$ cat src/rtl/vec_mem_pkg.sv
// vec_mem_pkg: shared state encoding, default geometry and index-width helper for the vector memory sequencer.
package vec_mem_pkg;
  typedef enum logic [1:0] {IDLE, REQ, DRAIN, DONE} state_e;
  localparam int LANES_DEF = 16;
  localparam int ELEM_W_DEF = 16;
  localparam int ADDR_W_DEF = 16;
  function automatic int idx_w(input int lanes);
    return $clog2(lanes);
  endfunction
endpackage

$ cat src/rtl/vec_addr_gen.sv
// vec_addr_gen: address accumulator with load/step/hold; stepping wraps modulo 2^ADDR_W.
module vec_addr_gen import vec_mem_pkg::*; #(
  parameter int ADDR_W = ADDR_W_DEF
) (
  input  logic              clk,
  input  logic              rst,
  input  logic              load,
  input  logic              step,
  input  logic [ADDR_W-1:0] base,
  input  logic [ADDR_W-1:0] inc,
  output logic [ADDR_W-1:0] addr
);
  logic [ADDR_W-1:0] addr_q, addr_d;
  always_comb addr_d = load ? base : step ? addr_q + inc : addr_q;
  always_ff @(posedge clk) begin
    if (rst) addr_q <= '0;
    else addr_q <= addr_d;
  end
  assign addr = addr_q;
endmodule

$ cat src/rtl/vec_ldst_unit.sv
// vec_ldst_unit: per-element vector load/store burst sequencer on a shared memory port.
// Define STRIDE_EN to latch and use the stride port; otherwise bursts are contiguous.
module vec_ldst_unit import vec_mem_pkg::*; #(
  parameter int LANES = LANES_DEF,
  parameter int ELEM_W = ELEM_W_DEF,
  parameter int ADDR_W = ADDR_W_DEF
) (
  input  logic                      Clk1,
  input  logic                      Reset,
  input  logic                      start,
  input  logic                      is_store,
  input  logic [ADDR_W-1:0]         base_addr,
  input  logic [ADDR_W-1:0]         stride,
  input  logic [idx_w(LANES)-1:0]   count,
  input  logic [LANES*ELEM_W-1:0]   st_data,
  output logic                      busy,
  output logic                      done,
  output logic [LANES*ELEM_W-1:0]   ld_data,
  output logic [ADDR_W-1:0]         Addr,
  output logic                      RD,
  output logic                      WR,
  output logic [ELEM_W-1:0]         dataOut,
  input  logic [ELEM_W-1:0]         DataIn,
  input  logic                      mem_ready
);
  localparam int IW = idx_w(LANES);
  state_e state_q, state_d;
  logic st_q, st_d, cap_q, cap_d, go, acc;
  logic [IW-1:0] cnt_q, cnt_d, idx_q, idx_d, cap_idx_q, cap_idx_d;
  logic [ELEM_W-1:0] ld_q [LANES];
  logic [ELEM_W-1:0] ld_d [LANES];
  logic [ELEM_W-1:0] st_lane [LANES];
  logic [ADDR_W-1:0] inc;
  assign go = state_q == IDLE && start;
  assign acc = state_q == REQ && mem_ready;
`ifdef STRIDE_EN
  logic [ADDR_W-1:0] stride_q, stride_d;
  always_comb stride_d = go ? stride : stride_q;
  always_ff @(posedge Clk1) begin
    if (Reset) stride_q <= '0;
    else stride_q <= stride_d;
  end
  assign inc = stride_q;
`else
  logic unused_stride;
  assign unused_stride = ^stride;
  assign inc = ADDR_W'(1);
`endif
  vec_addr_gen #(.ADDR_W(ADDR_W)) u_addr (
    .clk(Clk1), .rst(Reset), .load(go), .step(acc),
    .base(base_addr), .inc(inc), .addr(Addr)
  );
  for (genvar i = 0; i < LANES; i++) begin : g_lane
    assign st_lane[i] = st_data[i*ELEM_W +: ELEM_W];
    assign ld_data[i*ELEM_W +: ELEM_W] = ld_q[i];
  end
  always_comb begin
    state_d = state_q;
    st_d = st_q;
    cnt_d = cnt_q;
    idx_d = idx_q;
    cap_d = acc && !st_q;
    cap_idx_d = idx_q;
    ld_d = ld_q;
    if (cap_q) ld_d[cap_idx_q] = DataIn;
    if (go && !is_store) ld_d = '{default: '0};
    case (state_q)
      IDLE: if (start) begin
        state_d = REQ;
        st_d = is_store;
        cnt_d = count;
        idx_d = '0;
      end
      REQ: if (mem_ready) begin
        idx_d = idx_q + IW'(1);
        if (idx_q == cnt_q) state_d = st_q ? DONE : DRAIN;
      end
      DRAIN: state_d = DONE;
      default: state_d = IDLE;
    endcase
  end
  always_ff @(posedge Clk1) begin
    if (Reset) begin
      state_q <= IDLE;
      st_q <= 1'b0;
      cnt_q <= '0;
      idx_q <= '0;
      cap_q <= 1'b0;
      cap_idx_q <= '0;
      ld_q <= '{default: '0};
    end else begin
      state_q <= state_d;
      st_q <= st_d;
      cnt_q <= cnt_d;
      idx_q <= idx_d;
      cap_q <= cap_d;
      cap_idx_q <= cap_idx_d;
      ld_q <= ld_d;
    end
  end
  assign busy = state_q != IDLE;
  assign done = state_q == DONE;
  assign RD = state_q == REQ && !st_q;
  assign WR = state_q == REQ && st_q;
  assign dataOut = WR ? st_lane[idx_q] : '0;
endmodule

$ cat config.mk
export PLATFORM = asap7
export DESIGN_NAME = vec_ldst_unit
export DESIGN_NICKNAME = d
export VERILOG_FILES = /design/src/rtl/vec_mem_pkg.sv /design/src/rtl/vec_addr_gen.sv /design/src/rtl/vec_ldst_unit.sv
export SDC_FILE = /design/constraint.sdc
export NUM_CORES = 1
export LEC_CHECK = 0
export BUFFER_PORTS_ARGS = -buffer_cell BUFx2_ASAP7_75t_R
export CAP_MARGIN = 0
export CORE_MARGIN = 1
export CORE_UTILIZATION = 48
export CORNER = BC
export CTS_BUF_LIST = BUFx4_ASAP7_75t_R
export DETAILED_ROUTE_END_ITERATION = 8
export PLACE_DENSITY = 0.88
export SYNTH_ARGS = -nofsm -noshare
export SYNTH_HDL_FRONTEND = slang
export SYNTH_SLANG_ARGS = --single-unit
$ cat constraint.sdc
# times in ps, capacitances in fF
create_clock -name Clk1 -period 204 [get_ports Clk1]
set_input_delay 20.4 -clock Clk1 [delete_from_list [all_inputs] [get_ports Clk1]]
set_output_delay 20.4 -clock Clk1 [all_outputs]
set_load 1 [all_outputs]
==> results of run 1 <==
## power by group through the flow
stage | Sequential (mW) | Combinational, mW | Clock [mW]
after floorplan | 2.28 | 0.630 | 0
after global placement | 2.28 | 0.914 | 0
after detailed placement | 2.28 | 0.920 | 0
after CTS | 2.20 | 1.01 | 1.58
after global routing | 2.20 | 1.10 | 1.66
final | 2.20 | 1.07 | 1.59
## sequential cells by signal, indices dropped and copies added, names as in the netlist
signal	count
cap_q	1
ld_data	256
cnt_q	4
cap_idx_d	4
st_q	1
cap_idx_q	4
state_q	2
u_addr.addr	16
## critical path, cell delays in order (launching register included)
cell and delay (ps):
DFFHQNx2_ASAP7_75t_R 44, BUFx3_ASAP7_75t_R 17, INVx3_ASAP7_75t_R 8, BUFx12f_ASAP7_75t_R 15, OA211x2_ASAP7_75t_R 33, AOI211x1_ASAP7_75t_R 12, AOI211x1_ASAP7_75t_R 12, AO32x1_ASAP7_75t_R 31
BUFx3_ASAP7_75t_R 15
## cells in the final DEF (no fill, tap or decap), types with 2 or more instances in the layout
| master | synthesis | layout |
|---|---|---|
| NOR2x1_ASAP7_75t_R | 14 | 14 |
| AO21x1_ASAP7_75t_R | 158 | 158 |
| OR5x1_ASAP7_75t_R | 11 | 11 |
| OR4x2_ASAP7_75t_R | 3 | 3 |
| OR2x2_ASAP7_75t_R | 24 | 24 |
| BUFx4_ASAP7_75t_R | 0 | 72 |
| XNOR2x2_ASAP7_75t_R | 9 | 9 |
| BUFx4f_ASAP7_75t_R | 0 | 3 |
| NAND2x1_ASAP7_75t_R | 286 | 286 |
| BUFx6f_ASAP7_75t_R | 2 | 34 |
| OAI21x1_ASAP7_75t_R | 4 | 4 |
| AND2x2_ASAP7_75t_R | 109 | 106 |
| BUFx8_ASAP7_75t_R | 0 | 2 |
| AND2x4_ASAP7_75t_R | 0 | 3 |
| AO32x1_ASAP7_75t_R | 17 | 17 |
| INVx3_ASAP7_75t_R | 1 | 3 |
| OR3x2_ASAP7_75t_R | 1 | 2 |
| OA21x2_ASAP7_75t_R | 11 | 11 |
| INVx1_ASAP7_75t_R | 303 | 301 |
| AND4x1_ASAP7_75t_R | 3 | 3 |
| AND3x4_ASAP7_75t_R | 0 | 3 |
| BUFx12f_ASAP7_75t_R | 0 | 6 |
| AOI21x1_ASAP7_75t_R | 22 | 22 |
| BUFx2_ASAP7_75t_R | 141 | 660 |
| BUFx16f_ASAP7_75t_R | 0 | 2 |
| INVx2_ASAP7_75t_R | 0 | 6 |
| BUFx3_ASAP7_75t_R | 19 | 68 |
| AOI211x1_ASAP7_75t_R | 33 | 33 |
| AND3x1_ASAP7_75t_R | 9 | 6 |
| DFFHQNx1_ASAP7_75t_R | 288 | 287 |
| OR4x1_ASAP7_75t_R | 8 | 8 |
| OA211x2_ASAP7_75t_R | 299 | 299 |
| OR3x1_ASAP7_75t_R | 14 | 13 |
## final timing paths
check                           depth (start not counted)         start  slack (ps)           end
worst max-delay path                                    8  cap_idx_d[0]         -92    dataOut[9]
worst min-delay path                                    3    DataIn[15]           3  ld_data[223]
worst max register to register                          6    state_q[0]         -20   ld_data[89]
worst min register to register                          1  cap_idx_d[3]          49  cap_idx_q[3]
## logic make-up (layout without fill, tap and decap cells)
kind of cell	count (synthesis)	count (layout)	share of synthesized area, %
buffers and inverters	466	1158	11.87
and+or+nand+nor	488	488	20.24
xor gates and xnor gates	10	10	0.7515
DFF	288	288	39.00
AOI/OAI and AO/OA	544	544	28.14
## per-layer routing
layer / part of all wire (%) / global-route usage [%] / vias up / routed length, µm
M1: - / - / 7277 / -
M2: 27 / 28.54 / 10061 / 1962
M3: 48 / 31.44 / 2013 / 3426
M4: 16 / 6.588 / 463 / 1119
M5: 9.2 / 8.748 / 6 / 658
M6: 0.028 / 0.01159 / 2 / 2
M7: 0.22 / 0.3153 / - / 16
## Yosys cell counts (all sizes together), types with 15 or more instances
master	n	area, µm²
AOI21	22	2.566
INV	304	13.33
AO32	17	1.983
DFFHQN	288	83.98
OA211	299	34.88
AND2	109	9.535
OR2	26	2.391
OR3	15	1.327
AOI211	33	5.774
BUF	162	12.23
NAND2	287	25.17
AO21	158	13.82
## layout make-up
type | count | area, µm² | share of cell area [%]
Multi-Input combinational cell | 1042 | 106.4 | 38.21
Tap cell | 156 | 4.549 | 1.634
Clock inverter | 6 | 0.3645 | 0.1309
Timing Repair Buffer | 777 | 62.48 | 22.44
Sequential cell | 288 | 84.00 | 30.17
Inverter | 304 | 13.37 | 4.803
Clock buffer | 71 | 7.246 | 2.603
## repair_timing
item / 4_1_cts / 5_1_grt
pin swaps: 0 / 57
gates resized for setup: 22 / 38
setup endpoints to repair: 19 / 154
hold buffers: 79 / 4
endpoints found under the hold margin: 269 / 4
gates cloned: 4 / 4
setup buffers: 8 / 4
==> report_table.html, run 1 <==
<table>
<tr><th>Metric</th><th>Value</th></tr>
<tr><th colspan="2">Outcome</th></tr>
<tr><td>Status</td><td>finished, violations left</td></tr>
<tr><td>Violated checks</td><td>setup timing</td></tr>
<tr><th colspan="2">Layout</th></tr>
<tr><td>Antenna Diode Count</td><td>0</td></tr>
<tr><td>Post-Layout Inst Area</td><td>278.4 µm²</td></tr>
<tr><td>Utilization of the core after routing</td><td>62.60%</td></tr>
<tr><td>Fin nets</td><td>2773</td></tr>
<tr><td>Ratio of cells with drive above 1 in the final layout</td><td>53.14%</td></tr>
<tr><td>Number of standard cells in the layout, taps in and fillers out</td><td>2644</td></tr>
<tr><td>Area grow syn2layout</td><td>29.25%</td></tr>
<tr><td>Fillers</td><td>1936</td></tr>
<tr><th colspan="2">Worst setup path</th></tr>
<tr><td>Critical Path End Type</td><td>primary output</td></tr>
<tr><td>Crit Path Class</td><td>flop to primary output</td></tr>
<tr><td>Highest fanout seen on the critical path</td><td>34</td></tr>
<tr><td>Endpoint arrival time on the critical path</td><td>276 ps</td></tr>
<tr><td>WP data required</td><td>184 ps</td></tr>
<tr><td>Startpoint Class</td><td>flop</td></tr>
<tr><th colspan="2">GRT</th></tr>
<tr><td>First-pass GRT wire length</td><td>10360 µm</td></tr>
<tr><td>Global router's overall resource usage</td><td>15.38%</td></tr>
<tr><td>Total grt overflow</td><td>0</td></tr>
<tr><td>Maximum number of pins on one net before global-route repair</td><td>79</td></tr>
<tr><td>Via count of the first global-routing pass</td><td>18643</td></tr>
<tr><th colspan="2">Floorplan</th></tr>
<tr><td>Die outline height</td><td>23.18 µm</td></tr>
<tr><td>Initial core utilization</td><td>48.43%</td></tr>
<tr><td>Area of the die</td><td>537.4 µm²</td></tr>
<tr><td>Number of rows in the core area</td><td>78</td></tr>
<tr><td>Placeable core area</td><td>444.7 µm²</td></tr>
<tr><td>DIE WIDTH</td><td>23.18 µm</td></tr>
<tr><td>Ports placed on the boundary</td><td>605</td></tr>
<tr><th colspan="2">STA</th></tr>
<tr><td>Unrepaired setup endpoints after global routing</td><td>true</td></tr>
<tr><td>Post-Route Hold Slack</td><td>2.924 ps</td></tr>
<tr><td>Final Hold Viols</td><td>0</td></tr>
<tr><td>Post-route worst setup slack</td><td>-92.50 ps</td></tr>
<tr><td>Setup TNS</td><td>-2005 ps</td></tr>
<tr><td>Final setup violation count</td><td>79</td></tr>
<tr><td>Minimum clock period after layout</td><td>296.5 ps</td></tr>
<tr><td>FMAX</td><td>3373 MHz</td></tr>
<tr><td>Setup skew after layout</td><td>5.550 ps</td></tr>
<tr><td>Max-slew violation count</td><td>0</td></tr>
<tr><td>Portion of the clock cycle consumed by the worst path in the final layout</td><td>145.3%</td></tr>
<tr><td>Relative max-transition margin</td><td>73.81%</td></tr>
<tr><td>Actual transition at the worst max-transition pin</td><td>83.82 ps</td></tr>
<tr><th colspan="2">Clock network</th></tr>
<tr><td>Clock buffer depth</td><td>3</td></tr>
<tr><td>Root Buffer Master</td><td>BUFx4_ASAP7_75t_R</td></tr>
<tr><td>Clk sinks</td><td>288</td></tr>
<tr><td>Inserted Clock Buffers</td><td>47</td></tr>
<tr><td>Maximum level of the CTS H-tree</td><td>2</td></tr>
<tr><td>Clock tree from TritonCTS</td><td>built</td></tr>
<tr><td>Clock slew seen by the registers of the worst setup and hold paths</td><td>14 ps</td></tr>
<tr><td>Source-to-sink clock delay at the later pin of the worst-skew pair</td><td>71 ps</td></tr>
<tr><th colspan="2">Power</th></tr>
<tr><td>Max rail drop VDD</td><td>8.162 mV</td></tr>
<tr><td>Part of the power in registers</td><td>45.3%</td></tr>
<tr><td>Net Sw Frac</td><td>26.43%</td></tr>
<tr><td>Reported leakage power</td><td>190.8 nW</td></tr>
<tr><td>Switching power</td><td>1.284 mW</td></tr>
<tr><td>Power Density</td><td>17460 nW/µm²</td></tr>
<tr><td>Post-layout total power</td><td>4.859 mW</td></tr>
<tr><td>Combinational power share</td><td>22.0%</td></tr>
<tr><td>Fraction of power consumed by the clock network</td><td>32.7%</td></tr>
<tr><td>Design internal power</td><td>3.575 mW</td></tr>
<tr><th colspan="2">Drt</th></tr>
<tr><td>Final antenna-violating net count</td><td>0</td></tr>
<tr><td>Average vias per placed instance</td><td>7.497</td></tr>
<tr><td>Drt total wl</td><td>7186 µm</td></tr>
<tr><td>Residual DRC count</td><td>0</td></tr>
<tr><td>Iteration count of the initial detailed-routing pass</td><td>7</td></tr>
<tr><td>DR iter-0 viols</td><td>578</td></tr>
<tr><td>Routed vias</td><td>19822</td></tr>
<tr><td>Detailed-route wire length per cell</td><td>2.718 µm</td></tr>
<tr><th colspan="2">Place</th></tr>
<tr><td>Number of placed cells counting well taps</td><td>2464</td></tr>
<tr><td>Port buffer count</td><td>588</td></tr>
<tr><td>Hpwl dp</td><td>5353 µm</td></tr>
<tr><td>Gpl congestion</td><td>0.6951</td></tr>
<tr><td>Placement Cell Area</td><td>260.0 µm²</td></tr>
<tr><td>Post-Place Setup Slack</td><td>-20.66 ps</td></tr>
<tr><th colspan="2">Synth</th></tr>
<tr><td>Number of synthesized register bits</td><td>288</td></tr>
<tr><td>Count of unique library cells instantiated by Yosys</td><td>32</td></tr>
<tr><td>Syn Area/Cell</td><td>0.1199 µm²</td></tr>
<tr><td>Post-synthesis async set-or-reset flop share</td><td>0%</td></tr>
<tr><td>Warning count from the yosys run</td><td>1</td></tr>
<tr><td>Post-Synthesis Cells</td><td>1796</td></tr>
<tr><td>Net count after synthesis</td><td>2109</td></tr>
<tr><td>Share of the yosys chip area belonging to registers</td><td>39.00%</td></tr>
<tr><td>Synth Flop Type</td><td>DFFHQNx1_ASAP7_75t_R</td></tr>
<tr><td>Post-Syn Area</td><td>215.4 µm²</td></tr>
<tr><th colspan="2">Min path</th></tr>
<tr><td>Min-delay worst type</td><td>input port to flop</td></tr>
<tr><th colspan="2">Job</th></tr>
<tr><td>Count of max-cap constraint violations</td><td>0</td></tr>
</table>
(Power assumes the default switching activity.)
==> inputs of run 2 (changes only) <==
--- a/config.mk
+++ b/config.mk
@@ -12,6 +12,7 @@
 export CORNER = BC
 export CTS_BUF_LIST = BUFx4_ASAP7_75t_R
 export DETAILED_ROUTE_END_ITERATION = 8
+export MAX_ROUTING_LAYER = M5
 export PLACE_DENSITY = 0.88
 export SYNTH_ARGS = -nofsm -noshare
 export SYNTH_HDL_FRONTEND = slang
==> run 2 against run 1 <==
The run still ends with setup timing unresolved. Global-route usage grew 4.4 points. Die area is the same. Register-to-register slack gained 11 ps. Combinational power is essentially flat. Power grew 0.37%. First-iteration DRC count shrank 7.3%. Critical path depth is the same. Sequential power is essentially flat. Wire length grew 0.42%. Hold slack gained 0.91 ps. Critical endpoint is now dataOut[13].
==> report_table.html, run 2 (same netlist as run 1, synthesis figures left out) <==
<table>
<tr><th>Metric</th><th>Value</th></tr>
<tr><th colspan="2">Drt</th></tr>
<tr><td>Final antenna-violating net count</td><td>0</td></tr>
<tr><td>Drt total wl</td><td>7216 µm</td></tr>
<tr><td>Detailed-route wire length per cell</td><td>2.723 µm</td></tr>
<tr><td>DR iter-0 viols</td><td>536</td></tr>
<tr><td>Routed vias</td><td>19853</td></tr>
<tr><td>Iteration count of the initial detailed-routing pass</td><td>4</td></tr>
<tr><td>Residual DRC count</td><td>0</td></tr>
<tr><td>Average vias per placed instance</td><td>7.492</td></tr>
<tr><th colspan="2">Clock network</th></tr>
<tr><td>Inserted Clock Buffers</td><td>47</td></tr>
<tr><td>Root Buffer Master</td><td>BUFx4_ASAP7_75t_R</td></tr>
<tr><td>Clock buffer depth</td><td>3</td></tr>
<tr><td>Maximum level of the CTS H-tree</td><td>2</td></tr>
<tr><td>Clock tree from TritonCTS</td><td>built</td></tr>
<tr><td>Clock slew seen by the registers of the worst setup and hold paths</td><td>15 ps</td></tr>
<tr><td>Clk sinks</td><td>288</td></tr>
<tr><td>Source-to-sink clock delay at the later pin of the worst-skew pair</td><td>70 ps</td></tr>
<tr><th colspan="2">Worst setup path</th></tr>
<tr><td>Critical-path cell list</td><td>BUFx6f &gt; INVx3 &gt; BUFx10 &gt; AO21x1 &gt; AO21x1 &gt; AO21x1 &gt; AO32x1 &gt; BUFx2</td></tr>
<tr><td>Critical Path End Type</td><td>primary output</td></tr>
<tr><td>Crit Path Class</td><td>flop to primary output</td></tr>
<tr><td>Worst-case register-to-register setup slack</td><td>-9 ps</td></tr>
<tr><td>WP data required</td><td>184 ps</td></tr>
<tr><td>Most prevalent standard cell on the critical path</td><td>AO21x1_ASAP7_75t_R</td></tr>
<tr><td>Largest incremental delay on the critical path</td><td>42 ps</td></tr>
<tr><td>Endpoint arrival time on the critical path</td><td>278 ps</td></tr>
<tr><td>Max stage delay cell, worst path</td><td>DFFHQNx2_ASAP7_75t_R</td></tr>
<tr><td>Worst reg2reg path endpoint</td><td>ld_data[150]</td></tr>
<tr><td>Origin of the critical flop-to-flop path</td><td>state_q[1]</td></tr>
<tr><td>Highest fanout seen on the critical path</td><td>34</td></tr>
<tr><td>Worst Reg-to-Reg Cells</td><td>8</td></tr>
<tr><td>Startpoint Class</td><td>flop</td></tr>
<tr><th colspan="2">STA</th></tr>
<tr><td>Final Hold Viols</td><td>0</td></tr>
<tr><td>Actual transition at the worst max-transition pin</td><td>76.91 ps</td></tr>
<tr><td>Final setup violation count</td><td>88</td></tr>
<tr><td>Unrepaired setup endpoints after global routing</td><td>true</td></tr>
<tr><td>Post-route worst setup slack</td><td>-94.17 ps</td></tr>
<tr><td>FMAX</td><td>3354 MHz</td></tr>
<tr><td>Relative max-transition margin</td><td>75.97%</td></tr>
<tr><td>Setup TNS</td><td>-1707 ps</td></tr>
<tr><td>Post-Route Hold Slack</td><td>3.834 ps</td></tr>
<tr><td>Max-slew violation count</td><td>0</td></tr>
<tr><td>Minimum clock period after layout</td><td>298.2 ps</td></tr>
<tr><td>Portion of the clock cycle consumed by the worst path in the final layout</td><td>146.2%</td></tr>
<tr><td>Setup skew after layout</td><td>5.105 ps</td></tr>
<tr><th colspan="2">GRT</th></tr>
<tr><td>Total grt overflow</td><td>0</td></tr>
<tr><td>Via count of the first global-routing pass</td><td>18366</td></tr>
<tr><td>Maximum number of pins on one net before global-route repair</td><td>78</td></tr>
<tr><td>Global router's overall resource usage</td><td>19.74%</td></tr>
<tr><td>First-pass GRT wire length</td><td>10200 µm</td></tr>
<tr><th colspan="2">Power</th></tr>
<tr><td>Reported leakage power</td><td>192.5 nW</td></tr>
<tr><td>Power Density</td><td>17410 nW/µm²</td></tr>
<tr><td>Post-layout total power</td><td>4.877 mW</td></tr>
<tr><td>Max rail drop VDD</td><td>9.050 mV</td></tr>
<tr><th colspan="2">Layout</th></tr>
<tr><td>Area occupied by registers</td><td>84.02 µm²</td></tr>
<tr><td>Largest register FFs</td><td>256</td></tr>
<tr><td>Most common cell after layout, fill and taps aside</td><td>BUFx2_ASAP7_75t_R</td></tr>
<tr><td>Multi-input gate area</td><td>106.5 µm²</td></tr>
<tr><td>Fin nets</td><td>2779</td></tr>
<tr><td>Ratio of cells with drive above 1 in the final layout</td><td>53.37%</td></tr>
<tr><td>Area grow syn2layout</td><td>30.07%</td></tr>
<tr><td>Utilization of the core after routing</td><td>62.99%</td></tr>
<tr><td>Antenna Diode Count</td><td>0</td></tr>
<tr><td>Fillers</td><td>1924</td></tr>
<tr><td>Highest-count cells in the layout ignoring fill and taps</td><td>BUFx2_ASAP7_75t_R, INVx1_ASAP7_75t_R, OA211x2_ASAP7_75t_R</td></tr>
<tr><th colspan="2">Floorplan</th></tr>
<tr><td>Area of the die</td><td>537.4 µm²</td></tr>
<tr><td>Ports placed on the boundary</td><td>605</td></tr>
<tr><td>DIE WIDTH</td><td>23.18 µm</td></tr>
<tr><td>Die outline height</td><td>23.18 µm</td></tr>
<tr><td>Number of rows in the core area</td><td>78</td></tr>
<tr><td>Placeable core area</td><td>444.7 µm²</td></tr>
<tr><td>Initial core utilization</td><td>48.43%</td></tr>
<tr><th colspan="2">Min path</th></tr>
<tr><td>Endpoint of the worst hold-timing path</td><td>u_addr.addr[14]</td></tr>
<tr><td>Hold path startpoint</td><td>base_addr[14]</td></tr>
<tr><td>WHS Path Cells</td><td>6</td></tr>
<tr><td>Min-delay worst type</td><td>input port to flop</td></tr>
<tr><th colspan="2">Outcome</th></tr>
<tr><td>Status</td><td>finished, violations left</td></tr>
<tr><td>Violated checks</td><td>setup timing</td></tr>
<tr><th colspan="2">Place</th></tr>
<tr><td>Hpwl dp</td><td>5311 µm</td></tr>
<tr><td>Gpl congestion</td><td>0.7879</td></tr>
<tr><td>Port buffer count</td><td>588</td></tr>
<tr><td>Post-Place Setup Slack</td><td>-23.94 ps</td></tr>
<tr><th colspan="2">Job</th></tr>
<tr><td>Count of max-cap constraint violations</td><td>0</td></tr>
</table>
-- run 2: cell count changes in the layout (fill, tap and decap cells not counted) --
cell / delta
AND2x2_ASAP7_75t_R: -2
AND2x4_ASAP7_75t_R: +2
BUFx10_ASAP7_75t_R: +4
BUFx12f_ASAP7_75t_R: +2
BUFx16f_ASAP7_75t_R: +1
BUFx2_ASAP7_75t_R: +5
BUFx3_ASAP7_75t_R: -12
BUFx4f_ASAP7_75t_R: +5
BUFx6f_ASAP7_75t_R: +1
BUFx8_ASAP7_75t_R: -1
DFFHQNx1_ASAP7_75t_R: -2
DFFHQNx2_ASAP7_75t_R: +2
INVx1_ASAP7_75t_R: -1
INVx2_ASAP7_75t_R: +2
-- run 2: critical path: cells and delay by family (launching register included) --
family	cells	cell delay [ps]
flip-flops	1	42
AO/OA/AOI/OAI	4	83
buffers and inverters	4	67
-- run 2: worst max-delay path by stage --
stage | from | to | slack, ps
finish | cap_idx_d[0] | dataOut[13] | -94
global placement | cap_idx_d[0] | dataOut[7] | -22
CTS | cap_idx_d[0] | dataOut[10] | -89
detailed placement | cap_idx_d[0] | dataOut[10] | -24
floorplan | cap_idx_q[0] | ld_data[107] | 6
global route | cap_idx_d[0] | dataOut[13] | -100
-- run 2: power by group --
group          internal [mW]  switching, mW
Combinational          0.589          0.508
Sequential              2.18         0.0239
Clock                  0.818          0.758
Total                   3.59           1.29
-- run 2: final cells by class --
class | count | area share (%)
clock buffer | 70 | 2.550
clock inverter | 7 | 0.1509
inverter | 304 | 4.778
multi-input combinational | 1042 | 38.01
sequential | 288 | 30.00
tap | 156 | 1.624
timing repair buffer | 783 | 22.89
-- run 2: per-stage QoR --
| stage | instance area, µm² | std cells |
|---|---|---|
| detailed placement | 260.0 | 2459 |
| global route | 280.1 | 2650 |
| global placement | 260.0 | 2459 |
| finish | 280.1 | 2650 |
| floorplan | 215.4 | 1796 |
| CTS | 276.5 | 2631 |
-- run 2: what timing repair did --
| item | in CTS | in global routing |
|---|---|---|
| hold buffers | 84 | 7 |
| gates cloned | 5 | 6 |
| endpoints found under the setup margin | 18 | 188 |
| setup buffers | 6 | 7 |
| gates resized for setup | 26 | 46 |
| pin swaps | 5 | 39 |
| endpoints found under the hold margin | 250 | 13 |
-- run 2: per-layer routing --
layer | vias to the layer above | GRT usage [%] | part of all wire [%] | wire length, µm
M7 | - | - | 0 | 0
M6 | 0 | - | 0 | 0
M5 | 0 | 8.538 | 9.3 | 668
M4 | 479 | 5.872 | 15 | 1080
M3 | 2005 | 30.95 | 48 | 3438
M2 | 10080 | 29.06 | 28 | 2028
M1 | 7289 | - | - | -
==> inputs of run 3 (changes only) <==
--- a/config.mk
+++ b/config.mk
@@ -14,6 +14,7 @@
 export DETAILED_ROUTE_END_ITERATION = 8
 export MAX_ROUTING_LAYER = M5
 export PLACE_DENSITY = 0.88
+export SETUP_SLACK_MARGIN = 30.0
 export SYNTH_ARGS = -nofsm -noshare
 export SYNTH_HDL_FRONTEND = slang
 export SYNTH_SLANG_ARGS = --single-unit
==> run 3 against run 2 <==
Critical path type unchanged. Via count increased by 2.6%. Wire length is 2.7% higher. Count of clock-buffer cells in the layout up 1. Critical endpoint is now dataOut[4]. Cell area up 4.2%. Largest cell class unchanged. The run still ends with setup timing unresolved. Critical path depth did not move. Global-route usage grew 0.67 points. Sequential cell count is the same. Highest routed layer unchanged.
==> report_table.html, run 3 (same netlist as run 1, synthesis figures left out) <==
<table>
<tr><th>Metric</th><th>Value</th></tr>
<tr><th colspan="2">Outcome</th></tr>
<tr><td>Status</td><td>finished, violations left</td></tr>
<tr><td>Violated checks</td><td>setup timing</td></tr>
<tr><th colspan="2">Layout</th></tr>
<tr><td>Area grow syn2layout</td><td>35.55%</td></tr>
<tr><td>Number of standard cells in the layout, taps in and fillers out</td><td>2719</td></tr>
<tr><td>Ratio of cells with drive above 1 in the final layout</td><td>55.01%</td></tr>
<tr><td>Largest register FFs</td><td>256</td></tr>
<tr><td>Highest-count cells in the layout ignoring fill and taps</td><td>BUFx2_ASAP7_75t_R, OA211x2_ASAP7_75t_R, INVx1_ASAP7_75t_R</td></tr>
<tr><td>Antenna Diode Count</td><td>0</td></tr>
<tr><td>Fin nets</td><td>2849</td></tr>
<tr><td>Most common cell after layout, fill and taps aside</td><td>BUFx2_ASAP7_75t_R</td></tr>
<tr><th colspan="2">Floorplan</th></tr>
<tr><td>Die outline height</td><td>23.18 µm</td></tr>
<tr><td>Placeable core area</td><td>444.7 µm²</td></tr>
<tr><td>Number of rows in the core area</td><td>78</td></tr>
<tr><td>DIE WIDTH</td><td>23.18 µm</td></tr>
<tr><td>Area of the die</td><td>537.4 µm²</td></tr>
<tr><td>Ports placed on the boundary</td><td>605</td></tr>
<tr><td>Initial core utilization</td><td>48.43%</td></tr>
<tr><th colspan="2">Drt</th></tr>
<tr><td>Average vias per placed instance</td><td>7.489</td></tr>
<tr><td>Iteration count of the initial detailed-routing pass</td><td>6</td></tr>
<tr><td>Routed vias</td><td>20362</td></tr>
<tr><td>Drt total wl</td><td>7413 µm</td></tr>
<tr><td>Residual DRC count</td><td>0</td></tr>
<tr><td>Detailed-route wire length per cell</td><td>2.726 µm</td></tr>
<tr><td>Final antenna-violating net count</td><td>0</td></tr>
<tr><td>DR iter-0 viols</td><td>501</td></tr>
<tr><th colspan="2">Clock network</th></tr>
<tr><td>Root Buffer Master</td><td>BUFx4_ASAP7_75t_R</td></tr>
<tr><td>Source-to-sink clock delay at the later pin of the worst-skew pair</td><td>72 ps</td></tr>
<tr><td>Clock buffer depth</td><td>3</td></tr>
<tr><td>Clock slew seen by the registers of the worst setup and hold paths</td><td>14 ps</td></tr>
<tr><td>Clock tree from TritonCTS</td><td>built</td></tr>
<tr><td>Maximum level of the CTS H-tree</td><td>2</td></tr>
<tr><td>Inserted Clock Buffers</td><td>47</td></tr>
<tr><td>Clk sinks</td><td>288</td></tr>
<tr><th colspan="2">Worst setup path</th></tr>
<tr><td>Highest fanout seen on the critical path</td><td>12</td></tr>
<tr><td>WP data required</td><td>184 ps</td></tr>
<tr><td>Startpoint Class</td><td>flop</td></tr>
<tr><td>Crit Path Class</td><td>flop to primary output</td></tr>
<tr><td>Origin of the critical flop-to-flop path</td><td>cap_idx_d[0]</td></tr>
<tr><td>Endpoint arrival time on the critical path</td><td>283 ps</td></tr>
<tr><td>Critical Path End Type</td><td>primary output</td></tr>
<tr><td>Worst setup startpoint</td><td>cap_idx_d[0]</td></tr>
<tr><th colspan="2">GRT</th></tr>
<tr><td>Total grt overflow</td><td>0</td></tr>
<tr><td>First-pass GRT wire length</td><td>10590 µm</td></tr>
<tr><td>Maximum number of pins on one net before global-route repair</td><td>52</td></tr>
<tr><td>Global router's overall resource usage</td><td>20.41%</td></tr>
<tr><td>Via count of the first global-routing pass</td><td>19090</td></tr>
<tr><th colspan="2">STA</th></tr>
<tr><td>Unrepaired setup endpoints after global routing</td><td>true</td></tr>
<tr><td>Final Hold Viols</td><td>0</td></tr>
<tr><td>Post-route worst setup slack</td><td>-99.72 ps</td></tr>
<tr><td>Minimum clock period after layout</td><td>303.7 ps</td></tr>
<tr><td>Final setup violation count</td><td>54</td></tr>
<tr><td>Actual transition at the worst max-transition pin</td><td>75.90 ps</td></tr>
<tr><td>Relative max-transition margin</td><td>76.28%</td></tr>
<tr><td>Max-slew violation count</td><td>0</td></tr>
<tr><td>Setup skew after layout</td><td>5.284 ps</td></tr>
<tr><td>Portion of the clock cycle consumed by the worst path in the final layout</td><td>148.9%</td></tr>
<tr><td>FMAX</td><td>3293 MHz</td></tr>
<tr><th colspan="2">Min path</th></tr>
<tr><td>Hold path startpoint</td><td>base_addr[9]</td></tr>
<tr><td>Min-delay worst type</td><td>input port to flop</td></tr>
<tr><th colspan="2">Power</th></tr>
<tr><td>Power Density</td><td>17360 nW/µm²</td></tr>
<tr><td>Max rail drop VDD</td><td>9.266 mV</td></tr>
<tr><td>Reported leakage power</td><td>207.5 nW</td></tr>
<tr><th colspan="2">Place</th></tr>
<tr><td>Gpl congestion</td><td>0.7165</td></tr>
<tr><td>Post-Place Setup Slack</td><td>-21.65 ps</td></tr>
<tr><td>Number of placed cells counting well taps</td><td>2463</td></tr>
<tr><td>Port buffer count</td><td>588</td></tr>
<tr><td>Hpwl dp</td><td>5092 µm</td></tr>
<tr><th colspan="2">Job</th></tr>
<tr><td>Count of max-cap constraint violations</td><td>0</td></tr>
</table>
-- run 3: changes by cell type in the layout (fill, tap and decap cells not counted), sizes merged --
cell	delta
BUF	+67
OA21	+4
INV	-2
-- run 3: power by group --
| part | internal, mW | switching (mW) |
|---|---|---|
| Clock | 0.829 | 0.773 |
| Combinational | 0.708 | 0.548 |
| Sequential | 2.18 | 0.0271 |
-- run 3: final cells by class --
cell class              instances  area, µm²
fillers                      1787      152.7
multi-input cells            1046      108.5
flip-flops and latches        288      84.08
repair buffers                849      73.73
inverters                     304      13.50
clock buffers                  71      7.246
well taps                     156      4.549
clock inverters                 5     0.3499
-- run 3: metal layers --
metal | routed length [µm] | global-route usage, %
M7 | 0 | -
M6 | 0 | -
M5 | 592 | 7.375
M4 | 1079 | 5.561
M3 | 3637 | 33.18
M2 | 2103 | 30.41
-- run 3: what timing repair did --
item	in CTS	in global routing
setup buffers	34	8
gates resized for setup	190	39
pin swaps	126	33
setup endpoints to repair	299	311
hold buffers	82	6
cloned	46	4
hold endpoints to repair	281	17
-- run 3: metrics by stage --
step / cell area [µm²] / util (%) / total power [mW] / TNS [ps] / hold WS, ps
floorplan: 221.0 / - / 2.973 / 0 / 19.86
global placement: 261.1 / 58.72 / 3.198 / -310.3 / 39.11
detailed placement: 261.1 / 58.72 / 3.206 / -325.2 / 39.84
CTS: 288.7 / 64.93 / 4.981 / -1479 / 0.1683
global route: 291.9 / 65.65 / 5.158 / -1935 / 0.2769
finish: 291.9 / 65.65 / 5.067 / -1599 / 3.542
-- run 3: worst paths after layout --
path                                        to  slack, ps  cells past startpoint
worst max-delay path                dataOut[4]       -100                      8
worst min register to register    cap_idx_q[3]         50                      1
worst max register to register      state_q[1]         -6                      7
worst min-delay path            u_addr.addr[9]          4                      6
-- run 3: worst max-delay path: stages (launching register included) --
cell and delay (ps):
DFFHQNx3_ASAP7_75t_R 54, BUFx6f_ASAP7_75t_R 20, BUFx12f_ASAP7_75t_R 17, OR2x2_ASAP7_75t_R 18, OA211x2_ASAP7_75t_R 29, AOI211x1_ASAP7_75t_R 13, AOI211x1_ASAP7_75t_R 9, AO32x1_ASAP7_75t_R 25
BUFx3_ASAP7_75t_R 14
